### src/rtl/ni_pkg.sv
// Shared definitions for the GPU network interface: address mapping helpers,
// mapping result type and default flit layout.
package ni_pkg;

  // Routing header = GPU ID + ADDR_OFFSET.
  localparam int unsigned ADDR_OFFSET = 3;

  // Working width of the mapping helpers; ID_W of any instance must not exceed it.
  localparam int unsigned MaxIdW = 16;

  // Default flit layout: {id/header, payload}.
  localparam int unsigned DefDataW  = 16;
  localparam int unsigned DefIdW    = 6;
  localparam int unsigned DefIdLsb  = DefDataW - DefIdW;
  localparam int unsigned DefPayW   = DefIdLsb;

  typedef logic [MaxIdW-1:0] id_t;

  typedef struct packed {
    logic valid;
    id_t  hdr;
  } hdr_map_t;

  // Forward mapping; only IDs 1..num_gpus produce a valid header.
  function automatic hdr_map_t id_to_hdr(id_t id, int unsigned num_gpus);
    hdr_map_t m;
    m.valid = (id != '0) && (32'(id) <= num_gpus);
    m.hdr   = id + id_t'(ADDR_OFFSET);
    return m;
  endfunction

  // Reverse mapping from routing header back to GPU ID.
  function automatic id_t hdr_to_id(id_t hdr);
    return hdr - id_t'(ADDR_OFFSET);
  endfunction

endpackage

### src/rtl/ni_fifo_oreg.sv
// Synchronous FIFO followed by a registered valid/ready output stage.
// Level counts FIFO entries only; the output register adds one more slot.
module ni_fifo_oreg #(
  parameter int unsigned WIDTH = 16,
  parameter int unsigned DEPTH = 8
) (
  input  logic                     clk_i,
  input  logic                     rst_i,
  input  logic                     push_i,
  input  logic [WIDTH-1:0]         push_data_i,
  output logic                     full_o,
  output logic [WIDTH-1:0]         out_data_o,
  output logic                     out_valid_o,
  input  logic                     out_ready_i,
  output logic [$clog2(DEPTH):0]   level_o
);

  localparam int unsigned PtrW = $clog2(DEPTH);
  localparam int unsigned LvlW = PtrW + 1;

  logic [WIDTH-1:0] mem_q [DEPTH];
  logic [PtrW-1:0]  wr_ptr_q, wr_ptr_d;
  logic [PtrW-1:0]  rd_ptr_q, rd_ptr_d;
  logic [LvlW-1:0]  count_q, count_d;
  logic [WIDTH-1:0] out_data_q, out_data_d;
  logic             out_valid_q, out_valid_d;
  logic             push, pop, empty;

  // Full/empty come only from the registered count so ready never depends on a
  // same-cycle pop.
  assign full_o = (count_q == LvlW'(DEPTH));
  assign empty  = (count_q == '0);
  assign push   = push_i && !full_o;
  assign pop    = !empty && (!out_valid_q || out_ready_i);

  assign out_data_o  = out_data_q;
  assign out_valid_o = out_valid_q;
  assign level_o     = count_q;

  // Next-state for pointers and occupancy; pointers wrap naturally (power-of-two depth).
  always_comb begin
    wr_ptr_d = wr_ptr_q;
    rd_ptr_d = rd_ptr_q;
    count_d  = count_q;
    if (push) wr_ptr_d = wr_ptr_q + 1'b1;
    if (pop)  rd_ptr_d = rd_ptr_q + 1'b1;
    unique case ({push, pop})
      2'b10:   count_d = count_q + 1'b1;
      2'b01:   count_d = count_q - 1'b1;
      default: count_d = count_q;
    endcase
  end

  // Output stage: refill from the head whenever empty or being consumed.
  always_comb begin
    out_valid_d = out_valid_q;
    out_data_d  = out_data_q;
    if (pop) begin
      out_valid_d = 1'b1;
      out_data_d  = mem_q[rd_ptr_q];
    end else if (out_ready_i) begin
      out_valid_d = 1'b0;
    end
  end

  // Storage array; contents need no reset since pointers define what is live.
  always_ff @(posedge clk_i) begin
    if (push) mem_q[wr_ptr_q] <= push_data_i;
  end

  // Control and output registers with synchronous reset.
  always_ff @(posedge clk_i) begin
    if (rst_i) begin
      wr_ptr_q    <= '0;
      rd_ptr_q    <= '0;
      count_q     <= '0;
      out_valid_q <= 1'b0;
      out_data_q  <= '0;
    end else begin
      wr_ptr_q    <= wr_ptr_d;
      rd_ptr_q    <= rd_ptr_d;
      count_q     <= count_d;
      out_valid_q <= out_valid_d;
      out_data_q  <= out_data_d;
    end
  end

  // The parent only pushes when ready (= !full) was high.
  push_not_full_a : assert property (@(posedge clk_i) disable iff (rst_i) push_i |-> !full_o);

  // Valid and data hold while stalled.
  out_hold_a : assert property (@(posedge clk_i) disable iff (rst_i)
    (out_valid_o && !out_ready_i) |=> (out_valid_o && $stable(out_data_o)));

endmodule

### src/rtl/ni_v2.sv
// GPU network interface: maps GPU destination IDs to routing headers on TX,
// filters and restores IDs on RX, and counts discarded flits.
module ni_v2
  import ni_pkg::*;
#(
  parameter int unsigned GPU_ID     = 25,
  parameter int unsigned NUM_GPUS   = 32,
  parameter int unsigned DATA_W     = 16,
  parameter int unsigned ID_W       = 6,
  parameter int unsigned FIFO_DEPTH = 8,
  parameter int unsigned CNT_W      = 8
) (
  input  logic                          clk,
  input  logic                          reset,
  input  logic [DATA_W-1:0]             gpu_data_in,
  input  logic                          gpu_valid_in,
  output logic                          gpu_ready_out,
  output logic [DATA_W-1:0]             gpu_data_out,
  output logic                          gpu_valid_out,
  input  logic                          gpu_ready_in,
  output logic [DATA_W-1:0]             router_data_out,
  output logic                          router_valid_out,
  input  logic                          router_ready_in,
  input  logic [DATA_W-1:0]             router_data_in,
  input  logic                          router_valid_in,
  output logic                          router_ready_out,
  output logic [CNT_W-1:0]              tx_drop_cnt,
  output logic [CNT_W-1:0]              rx_drop_cnt,
  output logic [$clog2(FIFO_DEPTH):0]   tx_level,
  output logic [$clog2(FIFO_DEPTH):0]   rx_level
);

  localparam int unsigned IdLsb = DATA_W - ID_W;
  localparam id_t         OwnHdr = id_t'(GPU_ID + ADDR_OFFSET);

  // ---------------------------------------------------------------- TX path
  logic [ID_W-1:0]   tx_dest;
  logic [IdLsb-1:0]  tx_payload;
  hdr_map_t          tx_map;
  logic [DATA_W-1:0] tx_flit;
  logic              tx_full, tx_accept, tx_push, tx_drop_inc;

  assign tx_dest     = gpu_data_in[DATA_W-1:IdLsb];
  assign tx_payload  = gpu_data_in[IdLsb-1:0];
  assign tx_map      = id_to_hdr(id_t'(tx_dest), NUM_GPUS);
  assign tx_flit     = {tx_map.hdr[ID_W-1:0], tx_payload};
  assign gpu_ready_out = !tx_full;
  assign tx_accept   = gpu_valid_in && gpu_ready_out;
  // Invalid destinations are still accepted so the GPU never stalls on them.
  assign tx_push     = tx_accept && tx_map.valid;
  assign tx_drop_inc = tx_accept && !tx_map.valid;

  ni_fifo_oreg #(
    .WIDTH (DATA_W),
    .DEPTH (FIFO_DEPTH)
  ) u_tx_fifo (
    .clk_i       (clk),
    .rst_i       (reset),
    .push_i      (tx_push),
    .push_data_i (tx_flit),
    .full_o      (tx_full),
    .out_data_o  (router_data_out),
    .out_valid_o (router_valid_out),
    .out_ready_i (router_ready_in),
    .level_o     (tx_level)
  );

  // ---------------------------------------------------------------- RX path
  logic [ID_W-1:0]   rx_hdr;
  logic [IdLsb-1:0]  rx_payload;
  id_t               rx_id;
  logic [DATA_W-1:0] rx_flit;
  logic              rx_full, rx_accept, rx_match, rx_push, rx_drop_inc;

  assign rx_hdr      = router_data_in[DATA_W-1:IdLsb];
  assign rx_payload  = router_data_in[IdLsb-1:0];
  assign rx_match    = (id_t'(rx_hdr) == OwnHdr);
  assign rx_id       = hdr_to_id(id_t'(rx_hdr));
  assign rx_flit     = {rx_id[ID_W-1:0], rx_payload};
  assign router_ready_out = !rx_full;
  assign rx_accept   = router_valid_in && router_ready_out;
  assign rx_push     = rx_accept && rx_match;
  assign rx_drop_inc = rx_accept && !rx_match;

  ni_fifo_oreg #(
    .WIDTH (DATA_W),
    .DEPTH (FIFO_DEPTH)
  ) u_rx_fifo (
    .clk_i       (clk),
    .rst_i       (reset),
    .push_i      (rx_push),
    .push_data_i (rx_flit),
    .full_o      (rx_full),
    .out_data_o  (gpu_data_out),
    .out_valid_o (gpu_valid_out),
    .out_ready_i (gpu_ready_in),
    .level_o     (rx_level)
  );

  // Upper mapping bits beyond ID_W are intentionally discarded.
  logic unused_map_bits;
  assign unused_map_bits = ^{tx_map.hdr, rx_id};

  // ---------------------------------------------------------------- Drop counters
  logic [CNT_W-1:0] tx_drop_q, tx_drop_d;
  logic [CNT_W-1:0] rx_drop_q, rx_drop_d;

  // Saturating increments; counters stick at all-ones.
  always_comb begin
    tx_drop_d = tx_drop_q;
    rx_drop_d = rx_drop_q;
    if (tx_drop_inc && (tx_drop_q != '1)) tx_drop_d = tx_drop_q + 1'b1;
    if (rx_drop_inc && (rx_drop_q != '1)) rx_drop_d = rx_drop_q + 1'b1;
  end

  // Counter registers with synchronous reset.
  always_ff @(posedge clk) begin
    if (reset) begin
      tx_drop_q <= '0;
      rx_drop_q <= '0;
    end else begin
      tx_drop_q <= tx_drop_d;
      rx_drop_q <= rx_drop_d;
    end
  end

  assign tx_drop_cnt = tx_drop_q;
  assign rx_drop_cnt = rx_drop_q;

endmodule

### config.mk
export PLATFORM = asap7
export DESIGN_NAME = ni_v2
export DESIGN_NICKNAME = d
export VERILOG_FILES = /design/src/rtl/ni_pkg.sv /design/src/rtl/ni_fifo_oreg.sv /design/src/rtl/ni_v2.sv
export SDC_FILE = /design/constraint.sdc
export NUM_CORES = 1
export LEC_CHECK = 0
export BUFFER_PORTS_ARGS = -buffer_cell BUFx2_ASAP7_75t_R
export CAP_MARGIN = 10
export CORE_UTILIZATION = 60
export CORNER = TC
export CTS_CLUSTER_SIZE = 20
export DETAILED_ROUTE_END_ITERATION = 8
export PLACE_DENSITY = 0.81
export SLEW_MARGIN = 20
export SYNTH_ARGS = -nofsm -noshare
export SYNTH_HDL_FRONTEND = slang
export SYNTH_SLANG_ARGS = --single-unit
### constraint.sdc
# times in ps, capacitances in fF
create_clock -name clk -period 520 [get_ports clk]
set_input_delay 104 -clock clk [delete_from_list [all_inputs] [get_ports clk]]
set_output_delay 104 -clock clk [all_outputs]
set_load 2 [all_outputs]
======== After elaboration in Yosys (flattened, before gate mapping) ========
Memories as Yosys holds them, arrays and structs flattened. A register that Yosys moved wholly into a read port is not among the register bits.
Index checks and enable logic that the tools add are counted.
W data, S select, Z words.
operators by class
  add/subtract/negate cells ............... 12
  order comparisons ....................... 1
  equal/unequal tests ..................... 9
  muxes and demuxes ....................... 10
  reduce and logical (&&, ||, !) cells .... 30
operator list
  kind                   count
  $add A8 B1 Y8 const B  2
  $ne A8 B8 Y1 const B   2
  $pmux W4 S2            2
  $logic_and A1 B1 Y1    13
  $add A3 B1 Y3 const B  4
  $add A4 B1 Y4 const B  2
  $eq A4 B4 Y1 const B   2
  $logic_not A1 Y1       8
  $logic_not A4 Y1       2
  $mux W1                8
  $reduce_bool A2 Y1     4
  $sub A4 B1 Y4 const B  2
  $add A6 B2 Y6 const B  1
  $eq A6 B5 Y1 const B   1
  $le A6 B6 Y1 const B   1
  $reduce_bool A6 Y1     1
  $sub A6 B2 Y6 const B  1
  $eq A2 B1 Y1 const B   2
  $eq A2 B2 Y1 const B   2
  $logic_or A1 B1 Y1     2
word-level totals
  register bits ........................... 38
  RAM bits ................................ 256
  input bits .............................. 38
  output and inout bits ................... 60
  logic and storage cells ................. 74
  memories ................................ 2
memories
  memory           words  bits a word  rd ports  clocked after memory_dff  wr ports  line                text
  u_rx_fifo.mem_q  8      16           1         1                         1         ni_fifo_oreg.sv:21  logic [WIDTH-1:0] mem_q [DEPTH];
  u_tx_fifo.mem_q  8      16           1         1                         1         ni_fifo_oreg.sv:21

======== Depth between registers and ports, before layout ========
Gate-level depths: netlist (run 1).
  depth after elaboration ................. 7
  gate-level depth with buffers ........... 10

======== Modules after synthesis ========
Synthesis (run 1) repeated with hierarchy kept, for this count alone.
unflattened totals
  cells, all modules ...................... 1868
  area total of the unflattened synthesis .. 233.455 um^2
modules (own cells, without submodules)
  module                    times used  cells an instance  area an instance (um^2)  seq. area each (um^2)
  ni_fifo_oreg (u_tx_fifo)  1           871                109.160                  45.198
  ni_fifo_oreg (u_rx_fifo)  1           871                109.058                  45.198
  ni_v2                     1           126                15.236                   4.666

======== Worst setup path after synthesis (run 1) ========
Ideal clock, no wire load.
  path type ............................... in2reg
  start ................................... input port router_data_in[11]
  end ..................................... register u_rx_fifo.count_q[2], in the netlist u_rx_fifo.level_o[2]
  arrival time ............................ 371.1 ps
  required time ........................... 514.2 ps
  slack ................................... 143.1 ps
  stages on the path ...................... 10
  cell sequence ........................... NOR2x1 -> AND5x1 -> BUFx2 -> AO21x1 -> BUFx2 -> FAx1 -> INVx1 -> OR4x1 -> OA211x2 -> AO21x1
on the way
  cells in the longest elaborated chain, start to end .. 5
RTL lines
  element                                                   line                text
  start, declared                                           ni_v2.sv:24         input logic [DATA_W-1:0] router_data_in,
  $eq A6 B5 Y1 (*)                                          ni_v2.sv:77         assign rx_match = (id_t'(rx_hdr) == OwnHdr);
  $logic_and A1 B1 Y1 (*)                                   ni_v2.sv:82         assign rx_push = rx_accept && rx_match;
  $logic_and A1 B1 Y1 (*)                                   ni_fifo_oreg.sv:33  assign push = push_i && !full_o;
  $eq A2 B1 Y1 / $eq A2 B2 Y1 (equally long branches)       ni_fifo_oreg.sv:47  unique case ({push, pop})
  $pmux W4 S2 / $reduce_bool A2 Y1 (equally long branches)  -
  end signal, assigned                                      ni_fifo_oreg.sv:82  count_q <= count_d;
  end, declared                                             ni_fifo_oreg.sv:24  logic [LvlW-1:0] count_q, count_d;
Every way passes the cells marked *; elsewhere a longest branch is shown, timed or not.
A chain may end at the register's enable or synchronous reset.

======== Worst setup path after layout (run 1) ========
  start ................................... register u_rx_fifo.count_q[0], in the netlist u_rx_fifo.level_o[0]
  end ..................................... register u_rx_fifo.count_q[2], in the netlist u_rx_fifo.level_o[2]
on the way
  cells in the longest elaborated chain, start to end .. 7
RTL lines
  element                                                   line                             text
  $eq A4 B4 Y1                                              ni_fifo_oreg.sv:31               assign full_o = (count_q == LvlW'(DEPTH));
  $logic_not A1 Y1                                          ni_fifo_oreg.sv:33, ni_v2.sv:80
  $logic_and A1 B1 Y1                                       ni_v2.sv:81                      assign rx_accept = router_valid_in && router_ready_out;
  $logic_and A1 B1 Y1                                       ni_v2.sv:82
  $logic_and A1 B1 Y1                                       ni_fifo_oreg.sv:33
  $eq A2 B1 Y1 / $eq A2 B2 Y1 (equally long branches)       ni_fifo_oreg.sv:47
  $pmux W4 S2 / $reduce_bool A2 Y1 (equally long branches)  -
Several ways; a longest one is shown, not always the timed one.

==> impl_metrics.json, run 1 <==
{
  "floorplan.rows": 69,
  "hpwlAfterDp_um": 2410,
  "place_area_um2": 219,
  "ios": 98,
  "rrSetupSlack_ps": 148,
  "synth_area_um2": 215,
  "synth_area_leader_cell": "DFFHQNx1",
  "grt_pass1_wl_um": 6250,
  "drt-total-wl_um": 3900,
  "postLayoutCoreUtil_pct": 64.9,
  "wl_m4_um": 337,
  "clock.fmax_mhz": 2690,
  "clockRootBuffer": "BUFx4",
  "insertion_delay_ps": 99,
  "cts.path.max_buffers": 3,
  "drt-vias-per-instance": 7.45,
  "min-delay-path-class": "in2reg",
  "wl_m3_um": 1960,
  "place_congestion": 0.554,
  "slew_headroom_pct": 13.7,
  "n_antenna_cell": 0,
  "syn_area_per_cell_um2": 0.127,
  "yosysUniqueCellTypes": 33,
  "finalCritPeriodShare_pct": 71.5,
  "crit_arrival_ps": 465,
  "path_max_fanout": 10,
  "path_cells": "NAND3x1, OA21x2, AO21x1, FAx1, INVx1, OR4x1, OA211x2, AO21x1",
  "ys_top_cells_by_area": "DFFHQNx1 (44%), NAND2x1 (13%), OA211x2 (9.0%)",
  "overflow": 0,
  "ctsResizeCount": 0,
  "wire_per_inst_um": 2.06,
  "layout_commonest_cell": "DFFHQNx1",
  "holdPathStages": 3,
  "clock-sinks": 326,
  "slew_violations": 0,
  "critPathLaunchType": "flip-flop",
  "port_buffers": 97,
  "ant_nets": 0,
  "synth_top_area_share_pct": 44.2,
  "endpoint_kind": "flip-flop",
  "initial_utilization_pct": 61.1,
  "hold_violations": 0,
  "cts_tree": "built",
  "rsz0062_at_grt": "no",
  "vdd_drop_max_mv": 3.29,
  "syn_inst": 1690,
  "async_reset_ff_share_pct": 0,
  "drive_gt1_share_pct": 33.5,
  "m2_length_um": 1490,
  "skew_ps": 7.56,
  "vias": 14100,
  "cp.required_ps": 613,
  "tns_ps": 0,
  "grt_pass1_vias": 12900,
  "core_area_um2": 352,
  "dieArea_um2": 438,
  "drtIter0Drc": 373,
  "die_w_um": 20.9,
  "setup_violations": 0,
  "stdcell_count": 1891,
  "synth_warnings": 1,
  "status": "completed",
  "grt_start_max_net_pins": 132,
  "fin_crit_ps": 372,
  "fin_area_um2": 228,
  "synthFlopType": "DFFHQNx1",
  "synth_nets": 1730,
  "hold_path_end": "u_tx_fifo.out_valid_o$_SDFFE_PP0P_",
  "critPathBufInv": 1,
  "power_density_mw_per_mm2": 9790,
  "mostFrequentLayoutCells": "DFFHQNx1 (324), NAND2x1 (322), INVx1 (213), OA21x2 (177), OA211x2 (165)",
  "first_pass_iters": 4,
  "tightest_slew_ps": 276,
  "reg2reg_from": "u_rx_fifo.level_o[0]$_SDFFE_PP0P_",
  "ys_seq_elements": 326,
  "clkTransAtPathRegs_ps": 17,
  "layout.nets": 1770,
  "numCtsBuffers": 40,
  "grt_use_total_pct": 10.8,
  "worstSetupStartpoint": "u_rx_fifo.level_o[0]$_SDFFE_PP0P_",
  "die_h_um": 20.9,
  "seq_area_frac_synth_pct": 44.2,
  "cp_slowest_stage_delay_ps": 75,
  "cp_slowest_cell": "DFFHQNx1",
  "htreeDepth": 2,
  "dp.cells": 1826,
  "critical_path.top_delay_family": "compound AO/OA/AOI/OAI gates",
  "routed.top_layer": "M5",
  "path_class": "reg2reg",
  "r2r_cells": 8,
  "route.detailed.drc": 0,
  "timing.critical_path.mode_cell": "AO21x1",
  "postCtsSetupRepairBufs": 0,
  "holdWs_ps": 36.4,
  "maxCapViolations": 0,
  "hold_buffers": 0,
  "cp_num_cells": 8,
  "syn2layout_area_growth_pct": 6.26,
  "fill_cells": 1777,
  "r2r_end": "u_rx_fifo.level_o[2]$_SDFFE_PP0P_",
  "hold_path_startpoint": "router_ready_in",
  "leakage_nw": 216
}
-- registers in the layout, summed over array words and instances (netlist names), 4 cells and up --
register,cells
u_tx_fifo.out_data_o,16
tx_drop_cnt,8
rx_drop_cnt,8
u_tx_fifo.level_o,4
u_rx_fifo.out_data_o,16
u_rx_fifo.mem_q,128
u_tx_fifo.mem_q,128
u_rx_fifo.level_o,4
-- where the power goes --
group	leakage, nW	internal, mW	switching (mW)
sequential	71.1	0.895	0.0654
clock	12.3	0.331	0.255
combinational	133	0.351	0.340
total	216	1.58	0.660
-- per-stage QoR --
| stage | worst slack (ps) | power (mW) |
|---|---|---|
| final | 148 | 2.24 |
| after floorplan | 143 | 1.57 |
| after global placement | 90.5 | 1.67 |
| after global routing | 130 | 2.30 |
| after detailed placement | 88.0 | 1.67 |
| after CTS | 143 | 2.24 |
-- layout make-up --
type / instances / area [um^2] / share of cell area [%]
clock buffers: 65 / 9.43 / 4.13
inverters: 214 / 9.37 / 4.10
multi-input cells: 1028 / 101 / 44.2
flip-flops and latches: 326 / 95.1 / 41.6
well taps: 138 / 4.02 / 1.76
repair buffers: 120 / 9.55 / 4.18
-- cells in the mapped netlist, types with 2 or more instances --
| library cell | instances |
|---|---|
| FAx1 | 2 |
| INVx1 | 214 |
| BUFx3 | 11 |
| BUFx2 | 106 |
| AND5x1 | 5 |
| BUFx12f | 2 |
| DFFHQNx1 | 326 |
| AND3x1 | 14 |
| AND4x1 | 7 |
| AO21x1 | 85 |
| OAI21x1 | 8 |
| XNOR2x2 | 15 |
| OR4x1 | 10 |
| OR3x1 | 80 |
| XOR2x2 | 3 |
| OA211x2 | 165 |
| NAND2x1 | 322 |
| AOI21x1 | 6 |
| OA21x2 | 177 |
| NOR2x1 | 67 |
| BUFx6f | 2 |
| OR5x1 | 14 |
| OR2x2 | 12 |
| AND2x2 | 26 |
| NAND3x1 | 3 |
-- worst min-delay path, cell delays in order --
cell	delay, ps
BUFx2	14
OR2x2	19
AOI21x1	9
-- metal layers --
metal / up-vias / global-route usage (%)
M1: 5638 / -
M2: 7661 / 24.6
M3: 665 / 22.7
M4: 118 / 2.42
M5: 0 / 2.64
M6: 0 / 0
M7: - / 0
-- cells by family (layout without fill, tap and decap cells) --
group / after synthesis / after routing / synth area share, %
flops: 326 / 326 / 44.2
buf+inv: 336 / 399 / 8.83
compound gates: 445 / 445 / 21.9
simple gates: 562 / 562 / 23.5
fa+ha+maj: 2 / 2 / 0.190
xor+xnor: 19 / 19 / 1.42
-- worst max path at each step --
| stage | slack (ps) | end |
|---|---|---|
| 2_1_floorplan | 143 | u_rx_fifo.level_o[2]$_SDFFE_PP0P_ |
| 3_3_place_gp | 91 | u_tx_fifo.mem_q[4][9]$_DFFE_PP_ |
| 3_5_place_dp | 88 | u_tx_fifo.mem_q[4][7]$_DFFE_PP_ |
| 4_1_cts | 143 | gpu_ready_out |
| 5_1_grt | 130 | gpu_ready_out |
| 6_report | 148 | u_rx_fifo.level_o[2]$_SDFFE_PP0P_ |
Power figures use the tool's default switching activity.
==> run 2, diff against run 1 <==
- ABC_AREA: default -> 1
- CORE_UTILIZATION: 60 -> 55
- PLACE_DENSITY: 0.81 -> 0.78
- clock period: 520 -> 300 ps (I/O delays scaled with it)
==> run 2 against run 1 <==
Effect of this change: the flow now finishes with violations (negative setup slack); non-clock buffer count increased by 117; first-iteration DRC count fell by 24%; clock-buffer cell count up 3; maximum frequency up 19%.
==> impl_metrics.json, run 2 <==
{
  "status": "complete, but fails checks",
  "synth_top_area_share_pct": 43.8,
  "setup_violations": 36,
  "holdPathStages": 4,
  "seq_area_frac_synth_pct": 43.8,
  "grt_start_max_net_pins": 67,
  "path_max_fanout": 8,
  "cts.path.max_buffers": 3,
  "synth_area_leader_cell": "DFFHQNx1",
  "p_int_mw": 3.13,
  "ios": 98,
  "htreeDepth": 2,
  "dp_slack_ps": -15.7,
  "rrSetupSlack_ps": -12,
  "overflow": 0,
  "port_buffers": 97,
  "clockRootBuffer": "BUFx4",
  "floorplan.rows": 73,
  "wl_m4_um": 373,
  "reg2reg_from": "u_tx_fifo.level_o[2]$_SDFFE_PP0P_",
  "p_sw_share_pct": 33.3,
  "grt_pass1_vias": 13900,
  "fin_crit_ps": 312,
  "drt-vias-per-instance": 7.36,
  "clkTransAtPathRegs_ps": 16,
  "cts_tree": "built",
  "async_reset_ff_share_pct": 0,
  "min-delay-path-class": "in2reg",
  "mostFrequentLayoutCells": "DFFHQNx1 (321), NAND2x1 (212), AO21x1 (209), OA21x2 (194), INVx1 (153)",
  "synthFlopType": "DFFHQNx1",
  "hold_violations": 0,
  "rsz0062_at_grt": "yes",
  "reg.largest.list": "u_rx_fifo.mem_q (128), u_tx_fifo.mem_q (128)",
  "layout_commonest_cell": "DFFHQNx1",
  "maxCapViolations": 0,
  "hpwlAfterDp_um": 2750,
  "slew_headroom_pct": 51.2,
  "r2r_cells": 12,
  "first_pass_iters": 4,
  "yosysUniqueCellTypes": 29,
  "violations": "negative setup slack",
  "ant_nets": 0,
  "syn_area_per_cell_um2": 0.126,
  "insertion_delay_ps": 104,
  "die_w_um": 21.9,
  "grt_use_total_pct": 10.7,
  "cp.required_ps": 385,
  "grt_pass1_wl_um": 6820,
  "synth_warnings": 1,
  "core_area_um2": 391,
  "leakage_nw": 248,
  "r2r_end": "u_tx_fifo.mem_q[4][3]$_DFFE_PP_",
  "hold_path_startpoint": "router_ready_in",
  "wire_per_inst_um": 2.14,
  "clockPowerShare_pct": 22.6,
  "syn2layout_area_growth_pct": 13.6,
  "drtIter0Drc": 283,
  "fin_area_um2": 246,
  "vias": 15100,
  "slew_violations": 0,
  "p_comb_share_pct": 40.9,
  "switchingPower_mw": 1.56,
  "wl_m3_um": 2310,
  "m2_length_um": 1600,
  "yosysMostFrequentCell": "DFFHQNx1",
  "die_h_um": 21.9,
  "holdWs_ps": 7.05,
  "layout_setup_ws_ps": -12.3,
  "place_congestion": 0.555,
  "skew_ps": 10.3,
  "vdd_drop_max_mv": 5.91,
  "hold_path_end": "u_tx_fifo.out_valid_o$_SDFFE_PP0P_",
  "syn_inst": 1722,
  "route.detailed.drc": 0,
  "ys_top_cells_by_area": "DFFHQNx1 (44%), NAND2x1 (9.2%), OA21x2 (9.1%)",
  "clock.fmax_mhz": 3200,
  "clock-sinks": 326,
  "ys_seq_elements": 326,
  "power_density_mw_per_mm2": 19000,
  "synth_nets": 1762,
  "finalCritPeriodShare_pct": 104,
  "numCtsBuffers": 39,
  "n_antenna_cell": 0,
  "crit_arrival_ps": 397,
  "drive_gt1_share_pct": 30.8,
  "endpoint_kind": "flip-flop",
  "synth_common_cells": "DFFHQNx1 (326), NAND2x1 (228), AO21x1 (209)",
  "tightest_slew_ps": 156,
  "dieArea_um2": 478,
  "initial_utilization_pct": 55.5,
  "place_area_um2": 230,
  "critPathLaunchType": "flip-flop",
  "synth_area_um2": 217,
  "power_frac_seq_pct": 36.5,
  "drt-total-wl_um": 4400,
  "layout.nets": 1923,
  "path_class": "reg2reg"
}
-- run 2: changes by cell type in the layout (fill, tap and decap cells not counted), moves of 18 or more --
cell	change
OR3x1	+41
OA211x2	-155
AOI21x1	+40
BUFx6f	+39
INVx1	-60
BUFx3	+40
AND3x1	+134
OAI21x1	+18
NAND2x1	-110
AO21x1	+124
NAND2x2	+30
BUFx2	+35
-- run 2: per-layer routing --
| metal | up-vias | track usage [%] | share of wire, % |
|---|---|---|---|
| M4 | 146 | 2.54 | 8.5 |
| M7 | - | 0 | 0 |
| M5 | 0 | 2.33 | 2.6 |
| M2 | 8193 | 23.9 | 36 |
| M6 | 0 | 0 | 0 |
| M3 | 797 | 23.1 | 53 |
| M1 | 6012 | - | - |
-- run 2: how the worst max path moves through the flow --
| stage | from | endpoint | slack [ps] | cells past startpoint |
|---|---|---|---|---|
| after floorplan | u_tx_fifo.level_o[2]$_SDFFE_PP0P_ | u_tx_fifo.level_o[2]$_SDFFE_PP0P_ | -21 | 10 |
| after global placement | gpu_data_in[11] | u_tx_fifo.mem_q[0][15]$_DFFE_PP_ | -11 | 9 |
| after detailed placement | gpu_data_in[11] | u_tx_fifo.mem_q[0][15]$_DFFE_PP_ | -16 | 9 |
| after CTS | u_tx_fifo.level_o[2]$_SDFFE_PP0P_ | gpu_ready_out | -14 | 5 |
| after global routing | u_tx_fifo.level_o[2]$_SDFFE_PP0P_ | gpu_ready_out | -19 | 5 |
| final | u_tx_fifo.level_o[2]$_SDFFE_PP0P_ | u_tx_fifo.mem_q[4][3]$_DFFE_PP_ | -12 | 12 |
-- run 2: stage by stage --
step / util, % / power, mW / setup TNS, ps / std cells
6_report: 63.1 / 4.69 / -208 / 2057
5_1_grt: 63.1 / 4.83 / -533 / 2057
4_1_cts: 61.9 / 4.66 / -21.9 / 2030
3_5_place_dp: 58.8 / 3.62 / -559 / 1935
3_3_place_gp: 58.8 / 3.60 / -333 / 1935
2_1_floorplan: - / 3.26 / -149 / 1722
-- run 2: layout make-up --
type                       instances  area [um^2]
fill                            1894          144
multi-input combinational       1116          107
tap                              146         4.26
timing repair buffer             237         23.1
clock inverter                     1        0.117
inverter                         163         7.29
clock buffer                      68         9.78
sequential                       326         95.1
-- run 2: what timing repair did --
| action | 4_1_cts | 5_1_grt |
|---|---|---|
| setup buffers | 3 | 9 |
| resized for setup | 6 | 45 |
| endpoints found under the setup margin | 50 | 76 |
| pin swaps | 2 | 27 |
| cloned | 0 | 13 |
| hold endpoints to repair | 127 | 36 |
| hold buffers | 23 | 5 |
-- run 2: cells by family (layout without fill, tap and decap cells) --
group           Yosys count  in the layout  share of synthesized area (%)
compound gates          488            488                           22.2
xor+xnor                  8              8                          0.592
fa+ha+maj                 2              2                          0.188
buf+inv                 284            469                           7.72
flops                   326            326                           43.8
simple gates            614            618                           25.5
-- run 2: power groups by stage --
stage	sequential, mW	combinational, mW	clock (mW)
final	1.71	1.92	1.06
after detailed placement	1.75	1.86	0
after CTS	1.71	1.89	1.06
after floorplan	1.75	1.51	0
after global routing	1.72	2.00	1.10
after global placement	1.75	1.85	0
-- run 2: worst max-delay path, cell delays in order, from the launching register on --
cell and delay, ps:
DFFHQNx1 62, INVx3 16, NOR2x2 13, NAND2x2 17, NAND2x2 13, INVx2 9, OAI21x1 23, NOR2x2 29
BUFx6f 23, NAND2x2 14, BUFx6f 28, NAND2x1 15, OA21x2 23
==> run 3, diff against run 2 <==
- RECOVER_POWER: default -> 25
==> run 3 against run 2 <==
Effect of this change: the run still ends with negative setup slack unresolved; register-to-register slack barely moved; critical path depth unchanged; final cell count is the same; worst hold slack worse by 0.37 ps; critical path type unchanged.
==> impl_metrics.json, run 3 (synthesis results as in run 2) <==
{
  "hold_path_startpoint": "router_ready_in",
  "n_antenna_cell": 0,
  "slew_violations": 0,
  "overflow": 0,
  "finalCritPeriodShare_pct": 104,
  "postLayoutCoreUtil_pct": 62.9,
  "timing.critical_path.mode_cell": "NAND2x2",
  "insertion_delay_ps": 106,
  "hold_violations": 0,
  "layout_commonest_cell": "DFFHQNx1",
  "die_h_um": 21.9,
  "cp.required_ps": 385,
  "cp_slowest_stage_delay_ps": 62,
  "wl_m4_um": 384,
  "stdcell_count": 2057,
  "skew_ps": 10.8,
  "worstSetupStartpoint": "u_tx_fifo.level_o[2]$_SDFFE_PP0P_",
  "place_area_um2": 230,
  "status": "complete, but fails checks",
  "crit_arrival_ps": 396,
  "endpoint_kind": "flip-flop",
  "multi_input_comb_area_um2": 107,
  "reg2reg_from": "u_tx_fifo.level_o[2]$_SDFFE_PP0P_",
  "layout_setup_ws_ps": -11.3,
  "leakage_nw": 246,
  "clkTransAtPathRegs_ps": 16,
  "slew_headroom_pct": 44.5,
  "reg.largest.list": "u_rx_fifo.mem_q (128), u_tx_fifo.mem_q (128)",
  "clock-sinks": 326,
  "floorplan.rows": 73,
  "clockRootBuffer": "BUFx4",
  "drive_gt1_share_pct": 30.6,
  "cts_tree": "built",
  "path_cells": "INVx3, NOR2x2, NAND2x2, NAND2x2, INVx2, OAI21x1, NOR2x2, BUFx6f, NAND2x2, BUFx6f, NAND2x1, OA21x2",
  "wl_m3_um": 2300,
  "grt_pass1_vias": 13900,
  "dp_slack_ps": -15.7,
  "min-delay-path-class": "in2reg",
  "grt_pass1_wl_um": 6820,
  "violations": "negative setup slack",
  "cp_slowest_cell": "DFFHQNx1",
  "setup_violations": 58,
  "port_buffers": 97,
  "die_w_um": 21.9,
  "vdd_drop_max_mv": 5.90,
  "htreeDepth": 2,
  "maxCapViolations": 0,
  "path_class": "reg2reg",
  "seq_area_um2": 95.1,
  "critPathLaunchType": "flip-flop",
  "core_area_um2": 391,
  "fin_crit_ps": 311,
  "drt-total-wl_um": 4390,
  "fin_area_um2": 246,
  "route.detailed.drc": 0,
  "first_pass_iters": 6,
  "dieArea_um2": 478,
  "fill_cells": 1905,
  "clock.fmax_mhz": 3210,
  "dp.cells": 1935,
  "vias": 15100,
  "routed.top_layer": "M5",
  "numCtsBuffers": 39,
  "path_max_fanout": 8,
  "hpwlAfterDp_um": 2750,
  "cts.path.max_buffers": 3,
  "ant_nets": 0,
  "ios": 98,
  "rsz0062_at_grt": "yes",
  "m2_length_um": 1600,
  "grt_start_max_net_pins": 67,
  "drt-vias-per-instance": 7.33,
  "grt_use_total_pct": 10.7,
  "place_congestion": 0.555,
  "tightest_slew_ps": 178,
  "layout.nets": 1923,
  "wire_per_inst_um": 2.13,
  "drtIter0Drc": 299,
  "mostFrequentLayoutCells": "DFFHQNx1 (321), NAND2x1 (213), AO21x1 (209), OA21x2 (194), INVx1 (155)",
  "power_density_mw_per_mm2": 19000,
  "initial_utilization_pct": 55.5,
  "syn2layout_area_growth_pct": 13.3
}
run 3: power by group:
| group | switching [mW] | internal [mW] |
|---|---|---|
| Clock | 0.456 | 0.600 |
| Sequential | 0.0759 | 1.63 |
| Combinational | 1.02 | 0.890 |
run 3: area by class of cell:
class / count / share of cell area (%)
Sequential cell: 326 / 38.7
Clock buffer: 68 / 3.98
Timing Repair Buffer: 237 / 9.24
Inverter: 163 / 2.95
Clock inverter: 1 / 0.0474
Multi-Input combinational cell: 1116 / 43.3
Tap cell: 146 / 1.73
run 3: routing by layer:
layer	up-vias	GRT usage (%)
M3	792	23.1
M5	0	2.33
M1	6012	-
M6	0	0
M2	8134	23.9
M7	-	0
M4	144	2.54
run 3: per-stage QoR:
step	hold WS (ps)	total power, mW	TNS (ps)
after floorplan	48.6	3.26	-149
after global placement	49.8	3.60	-333
after detailed placement	50.3	3.62	-559
after CTS	1.43	4.66	-21.9
after global routing	0.404	4.82	-1495
final	6.69	4.68	-215
run 3: path summary, 6_finish.rpt:
kind,slack (ps),cells after the start,to
hold / removal,7,4,u_tx_fifo.out_valid_o$_SDFFE_PP0P_
setup / recovery,-11,12,u_tx_fifo.mem_q[4][3]$_DFFE_PP_
hold reg to reg,51,1,u_rx_fifo.mem_q[5][10]$_DFFE_PP_
setup reg to reg,-11,12,u_tx_fifo.mem_q[4][3]$_DFFE_PP_
run 3: worst max-delay path: cells and delay by family (launching register included):
kind                   cells  cell delay (ps)
AOI/OAI and AO/OA          2               46
buffers and inverters      4               76
DFF                        1               62
and+or+nand+nor            6              101
run 3: what timing repair did:
item	4_1_cts	5_1_grt
pin swaps	2	27
gates cloned	0	13
setup buffers	3	9
hold buffers	23	5
setup endpoints to repair	50	76
resized for setup	6	45
endpoints found under the hold margin	127	36
